### src/rtl/butterfly16_collect.sv
// Stage-1 butterfly of the 16-point row DCT: gathers one row of 16 samples over a
// valid/ready stream and presents even sums a_k and odd differences b_k as one word.
module butterfly16_collect #(
    parameter int IN_WIDTH = 9,
    parameter int WIDTH    = 20
) (
    input  logic                clk,
    input  logic                rst_b,
    input  logic                flush,
    input  logic                in_valid,
    output logic                in_ready,
    input  logic [IN_WIDTH-1:0] in_data,
    output logic                out_valid,
    input  logic                out_ready,
    output logic [WIDTH-1:0]    a0,
    output logic [WIDTH-1:0]    a1,
    output logic [WIDTH-1:0]    a2,
    output logic [WIDTH-1:0]    a3,
    output logic [WIDTH-1:0]    a4,
    output logic [WIDTH-1:0]    a5,
    output logic [WIDTH-1:0]    a6,
    output logic [WIDTH-1:0]    a7,
    output logic [WIDTH-1:0]    b0,
    output logic [WIDTH-1:0]    b1,
    output logic [WIDTH-1:0]    b2,
    output logic [WIDTH-1:0]    b3,
    output logic [WIDTH-1:0]    b4,
    output logic [WIDTH-1:0]    b5,
    output logic [WIDTH-1:0]    b6,
    output logic [WIDTH-1:0]    b7,
    output logic [3:0]          out_row
);

    if (WIDTH < IN_WIDTH + 1) begin : g_width_check
        $error("butterfly16_collect: WIDTH must be at least IN_WIDTH+1");
    end

    typedef enum logic [0:0] {
        ST_COLLECT = 1'b0,
        ST_FULL    = 1'b1
    } state_t;

    state_t                  state_q, state_d;
    logic [3:0]              cnt_q, cnt_d;
    logic [3:0]              row_cnt_q, row_cnt_d;
    logic [3:0]              out_row_q, out_row_d;
    logic                    out_valid_q, out_valid_d;
    logic [IN_WIDTH-1:0]     samp_q [16];
    logic [IN_WIDTH-1:0]     samp_d [16];
    logic signed [WIDTH-1:0] a_q [8];
    logic signed [WIDTH-1:0] a_d [8];
    logic signed [WIDTH-1:0] b_q [8];
    logic signed [WIDTH-1:0] b_d [8];
    logic signed [WIDTH-1:0] sum_s [8];
    logic signed [WIDTH-1:0] dif_s [8];
    logic                    accept_s;
    logic                    xfer_s;

    function automatic logic signed [WIDTH-1:0] sext(input logic [IN_WIDTH-1:0] x);
        return {{(WIDTH-IN_WIDTH){x[IN_WIDTH-1]}}, x};
    endfunction

    assign in_ready = (state_q == ST_COLLECT) && !flush;
    assign accept_s = in_valid && in_ready;
    // A full row moves to the output slot when it is empty or being consumed this edge.
    assign xfer_s   = (state_q == ST_FULL) && !flush && (!out_valid_q || out_ready);

    // Butterfly over the collected row at full output width.
    always_comb begin
        for (int k = 0; k < 8; k++) begin
            sum_s[k] = sext(samp_q[k]) + sext(samp_q[15-k]);
            dif_s[k] = sext(samp_q[k]) - sext(samp_q[15-k]);
        end
    end

    // Next-state logic: flush beats accept and transfer; the output word only hands off.
    always_comb begin
        state_d     = state_q;
        cnt_d       = cnt_q;
        row_cnt_d   = row_cnt_q;
        samp_d      = samp_q;
        a_d         = a_q;
        b_d         = b_q;
        out_row_d   = out_row_q;
        out_valid_d = out_valid_q && !out_ready;
        if (flush) begin
            cnt_d     = 4'd0;
            row_cnt_d = 4'd0;
            state_d   = ST_COLLECT;
        end else if (accept_s) begin
            samp_d[cnt_q] = in_data;
            cnt_d         = cnt_q + 4'd1;
            if (cnt_q == 4'd15) begin
                state_d = ST_FULL;
            end else begin
                state_d = ST_COLLECT;
            end
        end else if (xfer_s) begin
            a_d         = sum_s;
            b_d         = dif_s;
            out_row_d   = row_cnt_q;
            row_cnt_d   = row_cnt_q + 4'd1;
            out_valid_d = 1'b1;
            state_d     = ST_COLLECT;
        end else begin
            state_d = state_q;
        end
    end

    // State, collection buffer and output word registers.
    always_ff @(posedge clk or negedge rst_b) begin
        if (!rst_b) begin
            state_q     <= ST_COLLECT;
            cnt_q       <= 4'd0;
            row_cnt_q   <= 4'd0;
            out_row_q   <= 4'd0;
            out_valid_q <= 1'b0;
            for (int i = 0; i < 16; i++) begin
                samp_q[i] <= {IN_WIDTH{1'b0}};
            end
            for (int i = 0; i < 8; i++) begin
                a_q[i] <= {WIDTH{1'b0}};
                b_q[i] <= {WIDTH{1'b0}};
            end
        end else begin
            state_q     <= state_d;
            cnt_q       <= cnt_d;
            row_cnt_q   <= row_cnt_d;
            out_row_q   <= out_row_d;
            out_valid_q <= out_valid_d;
            samp_q      <= samp_d;
            a_q         <= a_d;
            b_q         <= b_d;
        end
    end

    assign out_valid = out_valid_q;
    assign out_row   = out_row_q;
    assign a0 = a_q[0];
    assign a1 = a_q[1];
    assign a2 = a_q[2];
    assign a3 = a_q[3];
    assign a4 = a_q[4];
    assign a5 = a_q[5];
    assign a6 = a_q[6];
    assign a7 = a_q[7];
    assign b0 = b_q[0];
    assign b1 = b_q[1];
    assign b2 = b_q[2];
    assign b3 = b_q[3];
    assign b4 = b_q[4];
    assign b5 = b_q[5];
    assign b6 = b_q[6];
    assign b7 = b_q[7];

endmodule
### config.mk
export PLATFORM = asap7
export DESIGN_NAME = butterfly16_collect
export DESIGN_NICKNAME = d
export VERILOG_FILES = /design/src/rtl/butterfly16_collect.sv
export SDC_FILE = /design/constraint.sdc
export NUM_CORES = 1
export LEC_CHECK = 0
export BUFFER_PORTS_ARGS = -buffer_cell BUFx2_ASAP7_75t_R
export CORE_UTILIZATION = 45
export CORNER = TC
export CTS_CLUSTER_DIAMETER = 10
export DETAILED_ROUTE_END_ITERATION = 12
export PLACE_DENSITY_LB_ADDON = 0.1
export SLEW_MARGIN = 5
export SYNTH_ARGS = -nofsm -noshare
export SYNTH_HDL_FRONTEND = slang
export SYNTH_SLANG_ARGS = --single-unit
### constraint.sdc
# times in ps, capacitances in fF
create_clock -name clk -period 410 [get_ports clk]
set_input_delay 20.5 -clock clk [delete_from_list [all_inputs] [get_ports clk]]
set_output_delay 20.5 -clock clk [all_outputs]
set_load 2 [all_outputs]
### asap7_excerpts/config.mk
# Excerpt of asap7/config.mk
# The design's config.mk overrides what is set with ?=.
export DONT_USE_CELLS          = *x1p*_ASAP7* *xp*_ASAP7*
export DONT_USE_CELLS          += SDF* ICG*
export PLACE_DENSITY ?= 0.60
export MIN_ROUTING_LAYER       ?= M2
export MIN_CLK_ROUTING_LAYER   ?= M4
export MAX_ROUTING_LAYER       ?= M7
### asap7_excerpts/tech.lef
# Excerpt of asap7/lef/asap7_tech_1x_201209.lef
LAYER M1
  TYPE ROUTING ;
  DIRECTION VERTICAL ;
  PITCH 0.036 ;
  WIDTH 0.018 ;
END M1
LAYER M2
  TYPE ROUTING ;
  DIRECTION HORIZONTAL ;
  WIDTH 0.018 ;
  PITCH 0.045 0.036 ;
END M2
LAYER M3
  TYPE ROUTING ;
  DIRECTION VERTICAL ;
  PITCH 0.036 ;
  WIDTH 0.018 ;
END M3
LAYER M4
  TYPE ROUTING ;
  DIRECTION HORIZONTAL ;
  PITCH 0.048 ;
  WIDTH 0.024 ;
END M4
LAYER M5
  TYPE ROUTING ;
  DIRECTION VERTICAL ;
  PITCH 0.048 ;
  WIDTH 0.024 ;
END M5
LAYER M6
  TYPE ROUTING ;
  DIRECTION HORIZONTAL ;
  PITCH 0.064 ;
  WIDTH 0.032 ;
END M6
LAYER M7
  TYPE ROUTING ;
  DIRECTION VERTICAL ;
  PITCH 0.064 ;
  WIDTH 0.032 ;
  TYPE ROUTING ;
  DIRECTION VERTICAL ;
END M7
# Excerpt of asap7/lef/asap7sc7p5t_28_R_1x_220121a.lef
SITE asap7sc7p5t
  CLASS CORE ;
  SIZE 0.054 BY 0.270 ;
END asap7sc7p5t
### asap7_excerpts/setRC.tcl
# Excerpt of asap7/setRC.tcl
# kohm/um and fF/um, for estimates until the routed wires are extracted.
set_layer_rc -layer M2 -resistance 4.62311E-02 -capacitance 1.84542E-01
set_layer_rc -layer M3 -resistance 3.63251E-02 -capacitance 1.53955E-01
set_layer_rc -layer M4 -resistance 2.03083E-02 -capacitance 1.89434E-01
set_layer_rc -layer M5 -resistance 1.93005E-02 -capacitance 1.71593E-01
set_layer_rc -layer M6 -resistance 1.18619E-02 -capacitance 1.76146E-01
set_layer_rc -layer M7 -resistance 1.25311E-02 -capacitance 1.47030E-01
set_wire_rc -signal -resistance 3.23151E-02 -capacitance 1.73323E-01
set_wire_rc -clock -resistance 5.13971E-02 -capacitance 1.44549E-01
### asap7_excerpts/cells.lib
/* Parts of the Liberty data used for synthesis and timing (excerpt, values as in the source). It
   holds, for a selection of cell families, the type with the most total area after synthesis of the
   first run. It also covers part of the worst setup path after synthesis of the first run. Some of
   that path's arcs have their delay table, in full. Units and nominal conditions, the same in each
   file, are given once. Other cells, attributes and tables are omitted. */
/* asap7/lib/NLDM/asap7sc7p5t_AO_RVT_TT_nldm_211120.lib.gz */
library (asap7sc7p5t_AO_RVT_TT_nldm_211120) {
  delay_model : table_lookup;
  capacitive_load_unit (1,ff);
  leakage_power_unit : "1pW";
  time_unit : "1ps";
  voltage_unit : "1V";
  nom_temperature : 25;
  nom_voltage : 0.7;
  operating_conditions (PVT_0P7V_25C) {
    process : 1;
    temperature : 25;
    voltage : 0.7;
  }
  cell (AO21x1_ASAP7_75t_R) {
    area : 0.08748;
    leakage_power () {
      value : 121.333;
    }
    pin (Y) {
      direction : output;
      function : "(A1 * A2) + (B)";
    }
    pin (A1) {
      direction : input;
      capacitance : 0.556025;
    }
    pin (A2) {
      direction : input;
      capacitance : 0.57002;
    }
    pin (B) {
      direction : input;
      capacitance : 0.570737;
    }
  }
}
/* asap7/lib/NLDM/asap7sc7p5t_INVBUF_RVT_TT_nldm_220122.lib.gz */
library (asap7sc7p5t_INVBUF_RVT_TT_nldm_211120) {
  lu_table_template (delay_template_7x7_x1) {
    variable_1 : input_net_transition;
    variable_2 : total_output_net_capacitance;
  }
  cell (BUFx2_ASAP7_75t_R) {
    area : 0.0729;
    leakage_power () {
      value : 136.426;
    }
    pin (Y) {
      direction : output;
      function : "A";
    }
    pin (A) {
      direction : input;
      capacitance : 0.534279;
    }
  }
  cell (INVx1_ASAP7_75t_R) {
    area : 0.04374;
    pin (Y) {
      direction : output;
      function : "!A";
      timing () {
        related_pin : "A";
        timing_sense : negative_unate;
        timing_type : combinational;
        cell_fall (delay_template_7x7_x1) {
          index_1 ("5, 10, 20, 40, 80, 160, 320");
          index_2 ("0.72, 1.44, 2.88, 5.76, 11.52, 23.04, 46.08");
          values ( \
            "6.00518, 8.39622, 13.0781, 22.4237, 41.1426, 78.379, 153.031", \
            "7.71302, 10.1596, 14.8368, 24.1492, 42.761, 80.0613, 154.617", \
            "10.1061, 13.3743, 18.4017, 27.697, 46.399, 83.5346, 158.105", \
            "13.269, 17.8226, 24.5832, 35.049, 53.655, 90.7296, 165.181", \
            "17.3575, 23.7179, 33.1966, 47.1425, 68.0362, 105.158, 179.514", \
            "22.5185, 31.2389, 44.3655, 63.7283, 92.1292, 134.491, 208.906", \
            "28.6074, 40.4989, 58.5851, 85.3283, 124.678, 182.428, 267.697" \
          );
        }
      }
    }
    pin (A) {
      direction : input;
      capacitance : 0.619928;
    }
  }
}
/* asap7/lib/NLDM/asap7sc7p5t_OA_RVT_TT_nldm_211120.lib.gz */
library (asap7sc7p5t_OA_RVT_TT_nldm_211120) {
  cell (OA21x2_ASAP7_75t_R) {
    area : 0.10206;
    leakage_power () {
      value : 177.822;
    }
    pin (Y) {
      direction : output;
      function : "(A1 * B) + (A2 * B)";
    }
    pin (A1) {
      direction : input;
      capacitance : 0.554684;
    }
    pin (A2) {
      direction : input;
      capacitance : 0.584891;
    }
    pin (B) {
      direction : input;
      capacitance : 0.572654;
    }
  }
}
/* asap7/lib/NLDM/asap7sc7p5t_SEQ_RVT_TT_nldm_220123.lib */
library (asap7sc7p5t_SEQ_RVT_TT_nldm_220123) {
  lu_table_template (delay_template_7x7) {
    variable_1 : input_net_transition;
    variable_2 : total_output_net_capacitance;
  }
  cell (DFFASRHQNx1_ASAP7_75t_R) {
    area : 0.37908;
    leakage_power () {
      value : 288.555;
    }
    pin (QN) {
      direction : output;
      function : "IQN";
      timing () {
        related_pin : "CLK";
        timing_sense : non_unate;
        timing_type : rising_edge;
        cell_rise (delay_template_7x7) {
          index_1 ("5, 10, 20, 40, 80, 160, 320");
          index_2 ("0.72, 1.44, 2.88, 5.76, 11.52, 23.04, 46.08");
          values ( \
            "51.286, 56.4726, 65.0016, 79.1087, 103.387, 149.391, 240.437", \
            "53.0107, 58.1956, 66.7304, 80.8384, 105.117, 151.12, 242.151", \
            "56.3661, 61.5683, 70.0939, 84.197, 108.496, 154.343, 245.679", \
            "61.9452, 67.1315, 75.668, 89.7751, 114.05, 160.054, 251.087", \
            "69.8395, 75.034, 83.5705, 97.6775, 121.97, 167.944, 259.157", \
            "80.5917, 85.7686, 94.3048, 108.414, 132.658, 178.637, 269.669", \
            "94.6007, 99.7828, 108.309, 122.414, 146.703, 192.672, 283.54" \
          );
        }
      }
    }
    pin (CLK) {
      direction : input;
      capacitance : 0.462899;
    }
    pin (D) {
      direction : input;
      capacitance : 0.561679;
    }
    pin (RESETN) {
      direction : input;
      capacitance : 0.73979;
    }
    pin (SETN) {
      direction : input;
      capacitance : 1.07945;
    }
    ff (IQN,IQNN) {
      clear : "!SETN";
      clocked_on : "CLK";
      next_state : "!D";
      preset : "!RESETN";
    }
  }
}
/* asap7/lib/NLDM/asap7sc7p5t_SIMPLE_RVT_TT_nldm_211120.lib.gz */
library (asap7sc7p5t_SIMPLE_RVT_TT_nldm_211120) {
  lu_table_template (delay_template_7x7_x1) {
    variable_1 : input_net_transition;
    variable_2 : total_output_net_capacitance;
  }
  cell (NAND2x1_ASAP7_75t_R) {
    area : 0.08748;
    leakage_power () {
      value : 91.2355;
    }
    pin (Y) {
      direction : output;
      function : "(!A) + (!B)";
      timing () {
        related_pin : "A";
        timing_sense : negative_unate;
        timing_type : combinational;
        cell_rise (delay_template_7x7_x1) {
          index_1 ("5, 10, 20, 40, 80, 160, 320");
          index_2 ("0.72, 1.44, 2.88, 5.76, 11.52, 23.04, 46.08");
          values ( \
            "10.3771, 13.3413, 19.1228, 30.5845, 53.379, 98.8811, 189.833", \
            "12.0925, 15.154, 20.9162, 32.3863, 55.2153, 100.62, 191.583", \
            "15.7507, 18.7545, 24.5881, 36.0576, 58.8838, 104.254, 195.214", \
            "21.3315, 25.3203, 32.1452, 43.7216, 66.2966, 111.945, 202.613", \
            "29.1912, 34.8475, 43.9521, 58.3469, 81.6269, 126.7, 217.199", \
            "40.4332, 48.1528, 60.5689, 80.4883, 110.823, 157.212, 247.532", \
            "57.4361, 67.6185, 84.5849, 111.54, 153.242, 214.379, 309.309" \
          );
        }
      }
    }
    pin (A) {
      direction : input;
      capacitance : 0.990183;
    }
    pin (B) {
      direction : input;
      capacitance : 0.990331;
    }
  }
}
; ---- Word level (Yosys, flattened, before mapping)
; Cells that the tools add are included.
[word_totals]
latch_bits = 0
ff_bits = 478
mem_bits_rw = 0
in_bits = 14
n_memories = 0
romBits = 0
[op_classes]
n_eq_ne = 2
div_mod_pow = 0
order_cmp = 2
shift = 0
n_addsub = 18
mul = 0
reduce_logical = 16
n_mux = 15
bitwise_logic = 4
[ops]
columns = operator, n
row1 = bitwise mux 144 bit, 1
row2 = adder 9 x 9 -> 10 bit, 8
row3 = subtractor 9 x 9 -> 10 bit, 8
row4 = demux 9 bit (select 4 bit), 1
row5 = two-way mux 4 bit, 5
row6 = two-way mux 9 bit, 1
row7 = adder 4 x 1 -> 4 bit (second input constant), 2
row8 = two-way mux 1 bit, 7
row9 = logical AND 1 bit, 6
row10 = greater-or-equal comparator 5 bit (second input constant), 1
row11 = < comparator 5 x 1 -> 1 bit (second input constant), 1
row12 = NOT 4 -> 5 bit, 1
row13 = == test 4 bit (second input constant), 1
row14 = AND reduction 2 bit, 2
row15 = nonzero test 2 bit, 2
row16 = logical NOT 1 bit, 3
row17 = NOT 1 bit, 3
row18 = AND reduction 3 bit, 1
row19 = nonzero test 3 bit, 1
row20 = != test 2 bit (second input constant), 1
row21 = logical OR 1 bit, 1

; ---- Longest topological paths before layout
; Gate-level depths: netlist of the first run.
[logic_depth]
depth_word = 6
mapped_depth = 11
ltp_nobuf = 11

; ---- Worst setup path after synthesis of the first run
; OpenSTA, ideal clock, no wires.
[synth_timing]
path_type = register to register
from = register samp_q[136] (netlist bit)
to = register a_q, in the netlist a0[8]
required_time_ps = 391.2
path_slack_ps = 10.5
stages_incl_launch_ff = 11
setup_ps = 18.8
t_arrival_ps = 380.6
cell_sequence = DFFASRHQNx1 INVx1 FAx1 OAI21x1 AO221x1 OA211x2 MAJx2 MAJx2 FAx1 NAND2x1 OA21x2
[synth_between]
elab_chain_cells = 1
[synth_lines]
columns = element, line
row1 = "start, declared", 48  ; logic [IN_WIDTH-1:0] samp_q [16];
row2 = "start signal, assigned by index", 119  ; samp_q[i] <= {IN_WIDTH{1'b0}};
row3 = "start signal, assigned", 131  ; samp_q <= samp_d;
row4 = adder 9 x 9 -> 10 bit, 71  ; sum_s[k] = sext(samp_q[k]) + sext(samp_q[15-k]);
row5 = "end signal, assigned by index", 122  ; a_q[i] <= {WIDTH{1'b0}};
row6 = "end, declared", 50  ; logic signed [WIDTH-1:0] a_q [8];
; No other way between the ends.
; A chain may end at the register's enable or synchronous reset.

; ---- Worst setup path in the final report of the first run
[layout_timing]
from = register samp_q[27] (netlist bit)
to = register b_q, in the netlist b3[8]
[layout_between]
elab_chain_cells = 1
[layout_lines]
columns = element, line
row1 = subtractor 9 x 9 -> 10 bit, 72  ; dif_s[k] = sext(samp_q[k]) - sext(samp_q[15-k]);
row2 = "end signal, assigned by index", 123  ; b_q[i] <= {WIDTH{1'b0}};
row3 = "end, declared", 52  ; logic signed [WIDTH-1:0] b_q [8];
; No other way between the ends.

; ---- Use of the excerpt's cells after synthesis of the first run
[synth_cells_by_type]
columns = cell, n, total_area_um2
row1 = DFFASRHQNx1, 310, 117.515
row2 = NAND2x1, 207, 18.108
row3 = BUFx2, 246, 17.933
row4 = OA21x2, 161, 16.432
row5 = AO21x1, 145, 12.685
row6 = INVx1, 289, 12.641
row7 = types not in the excerpt (41), 818, 102.191
row8 = all cells, 2176, 297.505

; ---- Cell delays on the worst setup path before layout of the first run
; OpenSTA, ideal clock, no wires.
[synth_path_start]
path_type = register to register
launch_clock_arrival_ps = 0.0
[synth_arcs]
columns = cell, pins, edges, input_slew_ps, output_load_fF, cell_delay_ps
row1 = DFFASRHQNx1, CLK -> QN, rise -> rise, 0.0, 3.94, 68.5
row2 = INVx1, A -> Y, rise -> fall, 48.1, 4.55, 32.8
row3 = FAx1, B -> CON, fall -> rise, 39.6, 2.22, 43.4
row4 = OAI21x1, B -> Y, rise -> fall, 60.7, 1.49, 22.7
row5 = AO221x1, B1 -> Y, fall -> fall, 25.7, 0.39, 30.8
row6 = OA211x2, B -> Y, fall -> fall, 10.1, 1.93, 38.2
row7 = MAJx2, C -> Y, fall -> fall, 17.3, 0.96, 29.6
row8 = MAJx2, C -> Y, fall -> fall, 10.9, 1.49, 29.1
row9 = FAx1, CI -> SN, fall -> fall, 12.5, 0.95, 43.2
row10 = NAND2x1, A -> Y, fall -> rise, 35.9, 0.57, 19.4
row11 = OA21x2, B -> Y, rise -> rise, 18.9, 0.56, 22.7
[synth_path_end]
t_arrival_ps = 380.6
required_time_ps = 391.2
path_slack_ps = 10.5

==> results of run 1 <==
==> power by group through the flow <==
stage                     clock [mW]  sequential [mW]  combinational, mW
final                          0.819            0.901              0.809
after global routing           0.858            0.907              0.851
after CTS                      0.831            0.902              0.809
after detailed placement           0            0.918              0.800
after global placement             0            0.917              0.797
after floorplan                    0            0.892              0.680
==> final timing paths <==
path | endpoint | slack (ps)
max | b3[8] | 10
min | samp_q[98] | 3
max reg2reg | b3[8] | 10
min reg2reg | b1[3] | 57
max in group asynchronous | a7[2] | 332
min in group asynchronous | b4[1] | 8
==> sequential cells by signal (all words and copies together) (netlist names), 10 cells and up <==
| signal | count |
|---|---|
| samp_q | 144 |
| b4 | 10 |
| b2 | 10 |
| b3 | 10 |
| b6 | 10 |
| a0 | 10 |
| b5 | 10 |
| b1 | 10 |
| b7 | 10 |
==> what timing repair did <==
action                                 CTS  global route
setup buffers                            1            12
setup endpoints to repair                1             9
hold buffers                            31             1
endpoints found under the hold margin  241             3
pin swaps                                0             7
==> logic make-up (layout without fill, tap and decap cells) <==
family	Yosys count	after routing	synth area share
flops	310	310	0.395
compound gates	565	565	0.221
buf+inv	587	784	0.124
fa+ha+maj	78	78	0.0422
simple gates	529	529	0.161
other cells	1	310	0.000147
xor+xnor	106	106	0.0574
==> critical path, stage by stage (launching register included) <==
cell and delay, ps:
DFFASRHQNx1 75, INVx1 24, AND2x2 26, FAx1 23, INVx1 19, MAJx2 29
AOI221x1 26, OA21x2 33, OA22x2 28, FAx1 47, NAND2x1 21, OA21x2 24
==> per-layer routing <==
layer	vias up	part of all wire
M1	7594	-
M2	11700	0.39
M3	1050	0.49
M4	252	0.080
M5	0	0.035
M6	0	0
M7	-	0
==> metrics by stage <==
step	hold WS, ps	power (mW)	utilization	setup WS, ps	std cells
final	3.13	2.53	0.522	10.4	2918
after global routing	2.01	2.62	0.522	-3.90	2918
after CTS	1.49	2.54	0.520	4.95	2905
after detailed placement	35.0	1.72	0.500	7.03	2831
after global placement	35.9	1.71	0.500	16.1	2831
after floorplan	-0.663	1.57	-	10.5	2485
==> area by class of cell <==
class                           count  area, um^2  area share
Clock buffer                       28        8.03      0.0236
Clock inverter                     14        2.55     0.00751
Inverter                          291        12.8      0.0377
Multi-Input combinational cell   1278         143       0.421
Sequential cell                   310         118       0.346
Tap cell                          236        6.88      0.0203
Tie cell                          310        13.6      0.0399
Timing Repair Buffer              451        35.3       0.104
==> cells in the mapped netlist (all sizes together), types with 4 or more instances <==
cell,instances,area share
DFFASRHQN,310,0.40
BUF,296,0.081
INV,291,0.043
NAND2,211,0.063
OA21,161,0.055
AO21,146,0.043
AND2,124,0.037
XNOR2,83,0.045
NOR2,64,0.019
OA211,50,0.020
MAJ,46,0.020
AND3,35,0.010
AO22,32,0.014
FA,32,0.022
OAI21,30,0.012
AOI22,28,0.014
OR2,28,0.0082
OR3,28,0.0082
XOR2,23,0.012
AOI221,21,0.014
OR4,21,0.0072
AO221,19,0.0093
OAI22,18,0.0088
AOI21,15,0.0059
OA22,14,0.0069
OA222,11,0.0065
AND4,9,0.0031
AOI211,8,0.0047
AO32,6,0.0024
OA31,4,0.0029
==> results.cfg, run 1 <==
[routing]
drtIter0Drc = 424
dr.pass1.iters = 3
post-route-drc-count = 0
drt_wl_total_mm = 6.63
wl_m4_um = 530
vias_per_cell = 7.07
wl_per_cell_um = 2.27
wl_m2_mm = 2.60
antenna_left = 0
dr_wl_m3_mm = 3.26
via_count = 20600

[clock_network]
clk_path_buf_depth = 3
worstSkewPairLatency_ps = 96
cts_tree = built
cts_buffers = 24
clock-sinks = 310
cts.reportedPaths.clkPinSlew_ps = 18
cts_root_buf = BUFx8
htreeDepth = 1

[min_path]
hold_class = input pin to flip-flop
worstHoldPathCells = 3
min_from = in_data[8]

[die]
initial_core_util = 0.457
core-area_um2 = 651
die_x_um = 27.7
die_area_um2 = 768
ios = 340
dieHeight_um = 27.7
rows = 94

[global_route]
grt_busiest_layer = M2
grt_use_m3 = 0.207
grt_first_pass_wirelength_mm = 10.1
grt_util_all_layers = 0.101
use_m4 = 0.0222
overflow = 0
grt_max_degree = 76
grt_use_m2 = 0.245
grt_pass1_vias = 18600

[sta]
setup_viol = 0
slew_violations = 0
fin_crit_ps = 400
setup-tns-final_ps = 0
skew_ps = 10.8
slew_headroom = 0.390
worst_slew_pin_slew_ps = 195
rsz0062_at_grt = yes
fmax_mhz = 2500
period_share = 0.975
hold_viol = 0

[flow_run]
maxCapViolations = 0

[power]
power_switching_share = 0.349
cellLeakagePower_nw = 271
pwr-share-seq = 0.356
ir_worst_vdd_uv = 3510
p_per_area_mw_per_mm2 = 7440
pwr-share-comb = 0.320
power_switching_uw = 883
p_int_mw = 1.65
clkPwrFrac = 0.324

[worst_setup_path]
crit_type = flip-flop to flip-flop
required_ps = 480
worstPathMaxFanout = 5
r2r_cells = 11
cp-end-kind = flip-flop
crit_start = samp_q[27]
critical_path_arrival_ps = 470
r2r_start = samp_q[27]
cp-start-kind = flip-flop

[outcome]
status = complete, no violations

[yosys]
ys.flop_type = DFFASRHQNx1
ys_warn_count = 1
yosysUniqueCellTypes = 47
synth-async-reset-ratio = 1.00
synth_area_um2 = 298
ys_ff_latch = 310
ys_seq_area_frac = 0.395
syn_area_per_cell_um2 = 0.137
postSynthCellCount = 2176

[placed_design]
gp_congestion = 0.560
io_buffers = 339
place_area_um2 = 326
dp_hpwl_mm = 4.76

[finish]
fin_nets = 2712
fillers = 3478
area_delta_synth_final_pct = 14.2
layout_commonest_cell = BUFx2
stdcell_area_um2 = 340
drive_above_1_share = 0.389
layout.cells.most_common_list = BUFx2, DFFASRHQNx1, TIEHIx1
diodes = 0
Power figures use the tool's default switching activity.
==> run 2: changes to the inputs <==
==> constraint.sdc (replaced) <==
# times in ps, capacitances in fF
create_clock -name clk -period 410 [get_ports clk]
set_input_delay 41 -clock clk [delete_from_list [all_inputs] [get_ports clk]]
set_output_delay 41 -clock clk [all_outputs]
set_load 2 [all_outputs]
==> run 2 against run 1 <==
Combinational power hardly changed. First-iteration DRC count is 22% higher. Worst setup slack better by 2.0 ps. Cell count is 0.89% lower. Non-clock buffer count is 22 lower. Register-to-register slack better by 2 ps. Clock skew is 0.77 ps lower. Sequential cell count stayed put. Highest routed layer unchanged.
==> results.cfg, run 2 (synthesized netlist as in run 1, its figures left out) <==
[finish]
fin_nets = 2687
drive_above_1_share = 0.383
final-seq-area_um2 = 118
multi_input_area_um2 = 143
area_delta_synth_final_pct = 13.0
fillers = 3493
layout.cells.most_common_list = BUFx2, DFFASRHQNx1, TIEHIx1
diodes = 0
regMostFlops = samp_q
largest_reg_flops = 144
layout_commonest_cell = BUFx2

[worst_setup_path]
critPathMaxStageDelay_ps = 69
crit_slowest_cell = DFFASRHQNx1
required_ps = 480
critical_path_arrival_ps = 468
worstPathMaxFanout = 4
crit_chain = NOR2x1 -> FAx1 -> OAI21x1 -> AO221x1 -> OA211x2 -> MAJx2 -> MAJx2 -> FAx1 -> NAND2x1 -> OA21x2
cp-end-kind = flip-flop
cp-start-kind = flip-flop
crit_type = flip-flop to flip-flop

[min_path]
hold_class = input pin to flip-flop

[power]
ir_worst_vdd_uv = 2810
p_per_area_mw_per_mm2 = 7320
p_total_mw = 2.46
cellLeakagePower_nw = 266

[sta]
rsz0062_at_grt = yes
fin_crit_ps = 398
hold_viol = 0
setup_viol = 0
fmax_mhz = 2510
slew_violations = 0
worst_slew_pin_slew_ps = 227
period_share = 0.970
slew_headroom = 0.290
skew_ps = 10.0
setup-tns-final_ps = 0

[die]
core-area_um2 = 651
initial_core_util = 0.457
dieHeight_um = 27.7
rows = 94
die_area_um2 = 768
die_x_um = 27.7
ios = 340

[global_route]
overflow = 0
grt_util_all_layers = 0.100
grt_first_pass_wirelength_mm = 10.1
grt_max_degree = 88
grt_pass1_vias = 18600

[routing]
wl_per_cell_um = 2.27
dr.pass1.iters = 5
drtIter0Drc = 517
post-route-drc-count = 0
drt_wl_total_mm = 6.56
antenna_left = 0
vias_per_cell = 7.09
via_count = 20500

[clock_network]
clock-sinks = 310
htreeDepth = 1
cts.reportedPaths.clkPinSlew_ps = 16
cts_buffers = 21
cts_root_buf = BUFx8
cts_tree = built
worstSkewPairLatency_ps = 94
clk_path_buf_depth = 3

[placed_design]
gp_congestion = 0.560
dp_hpwl_mm = 4.81
io_buffers = 339

[outcome]
status = complete, no violations

[flow_run]
maxCapViolations = 0
run 2: routing by layer:
layer / global-route usage / up-vias / wire length (um)
M7: 0 / - / 0
M6: 0 / 0 / 0
M5: 0.0197 / 0 / 233
M4: 0.0175 / 256 / 492
M3: 0.207 / 1042 / 3250
M2: 0.244 / 11700 / 2590
M1: - / 7539 / -
run 2: where the power goes:
part | internal (mW) | leakage [nW] | total (mW) | switching, mW
Clock | 0.406 | 13.1 | 0.751 | 0.345
Sequential | 0.815 | 56.2 | 0.901 | 0.0855
Combinational | 0.391 | 197 | 0.807 | 0.416
Total | 1.61 | 266 | 2.46 | 0.847
run 2: final cells by class:
class | count | share of cell area
multi-input combinational | 1278 | 0.426
sequential | 310 | 0.350
timing repair buffer | 429 | 0.0988
tie | 310 | 0.0403
inverter | 291 | 0.0381
clock buffer | 30 | 0.0231
tap | 236 | 0.0205
clock inverter | 8 | 0.00369
run 2: worst paths after layout:
check	slack, ps	endpoint	cells after the start	from
worst min register to register	57	b6[3]	1	b6[3]
max in group asynchronous	315	a7[18]	4	rst_b
worst min-delay path	3	samp_q[103]	2	in_data[4]
worst max register to register	12	a0[8]	10	samp_q[0]
min in group asynchronous	8	b4[0]	4	rst_b
worst max-delay path	12	a0[8]	10	samp_q[0]
run 2: what timing repair did:
item	in CTS	in global routing
endpoints found under the setup margin	1	5
hold buffers	11	0
setup buffers	2	12
cloned	0	0
pin swaps	1	10
endpoints found under the hold margin	100	0
run 2: stage by stage:
stage                     setup slack, ps  utilization  instances  hold WS [ps]  area [um^2]
final                                12.4        0.516       2892          3.42          336
after global routing                -2.32        0.516       2892          2.02          336
after CTS                            1.40        0.515       2880          1.95          335
after detailed placement             6.81        0.499       2829          55.2          325
after global placement               16.0        0.499       2829          56.9          325
after floorplan                      10.5            -       2485          19.8          311
run 2: critical path: cells and delay by family, from the launching register on:
family / cells / cell delay [ps]
fa+ha+maj: 4 / 142
compound gates: 4 / 117
flops: 1 / 69
simple gates: 2 / 44
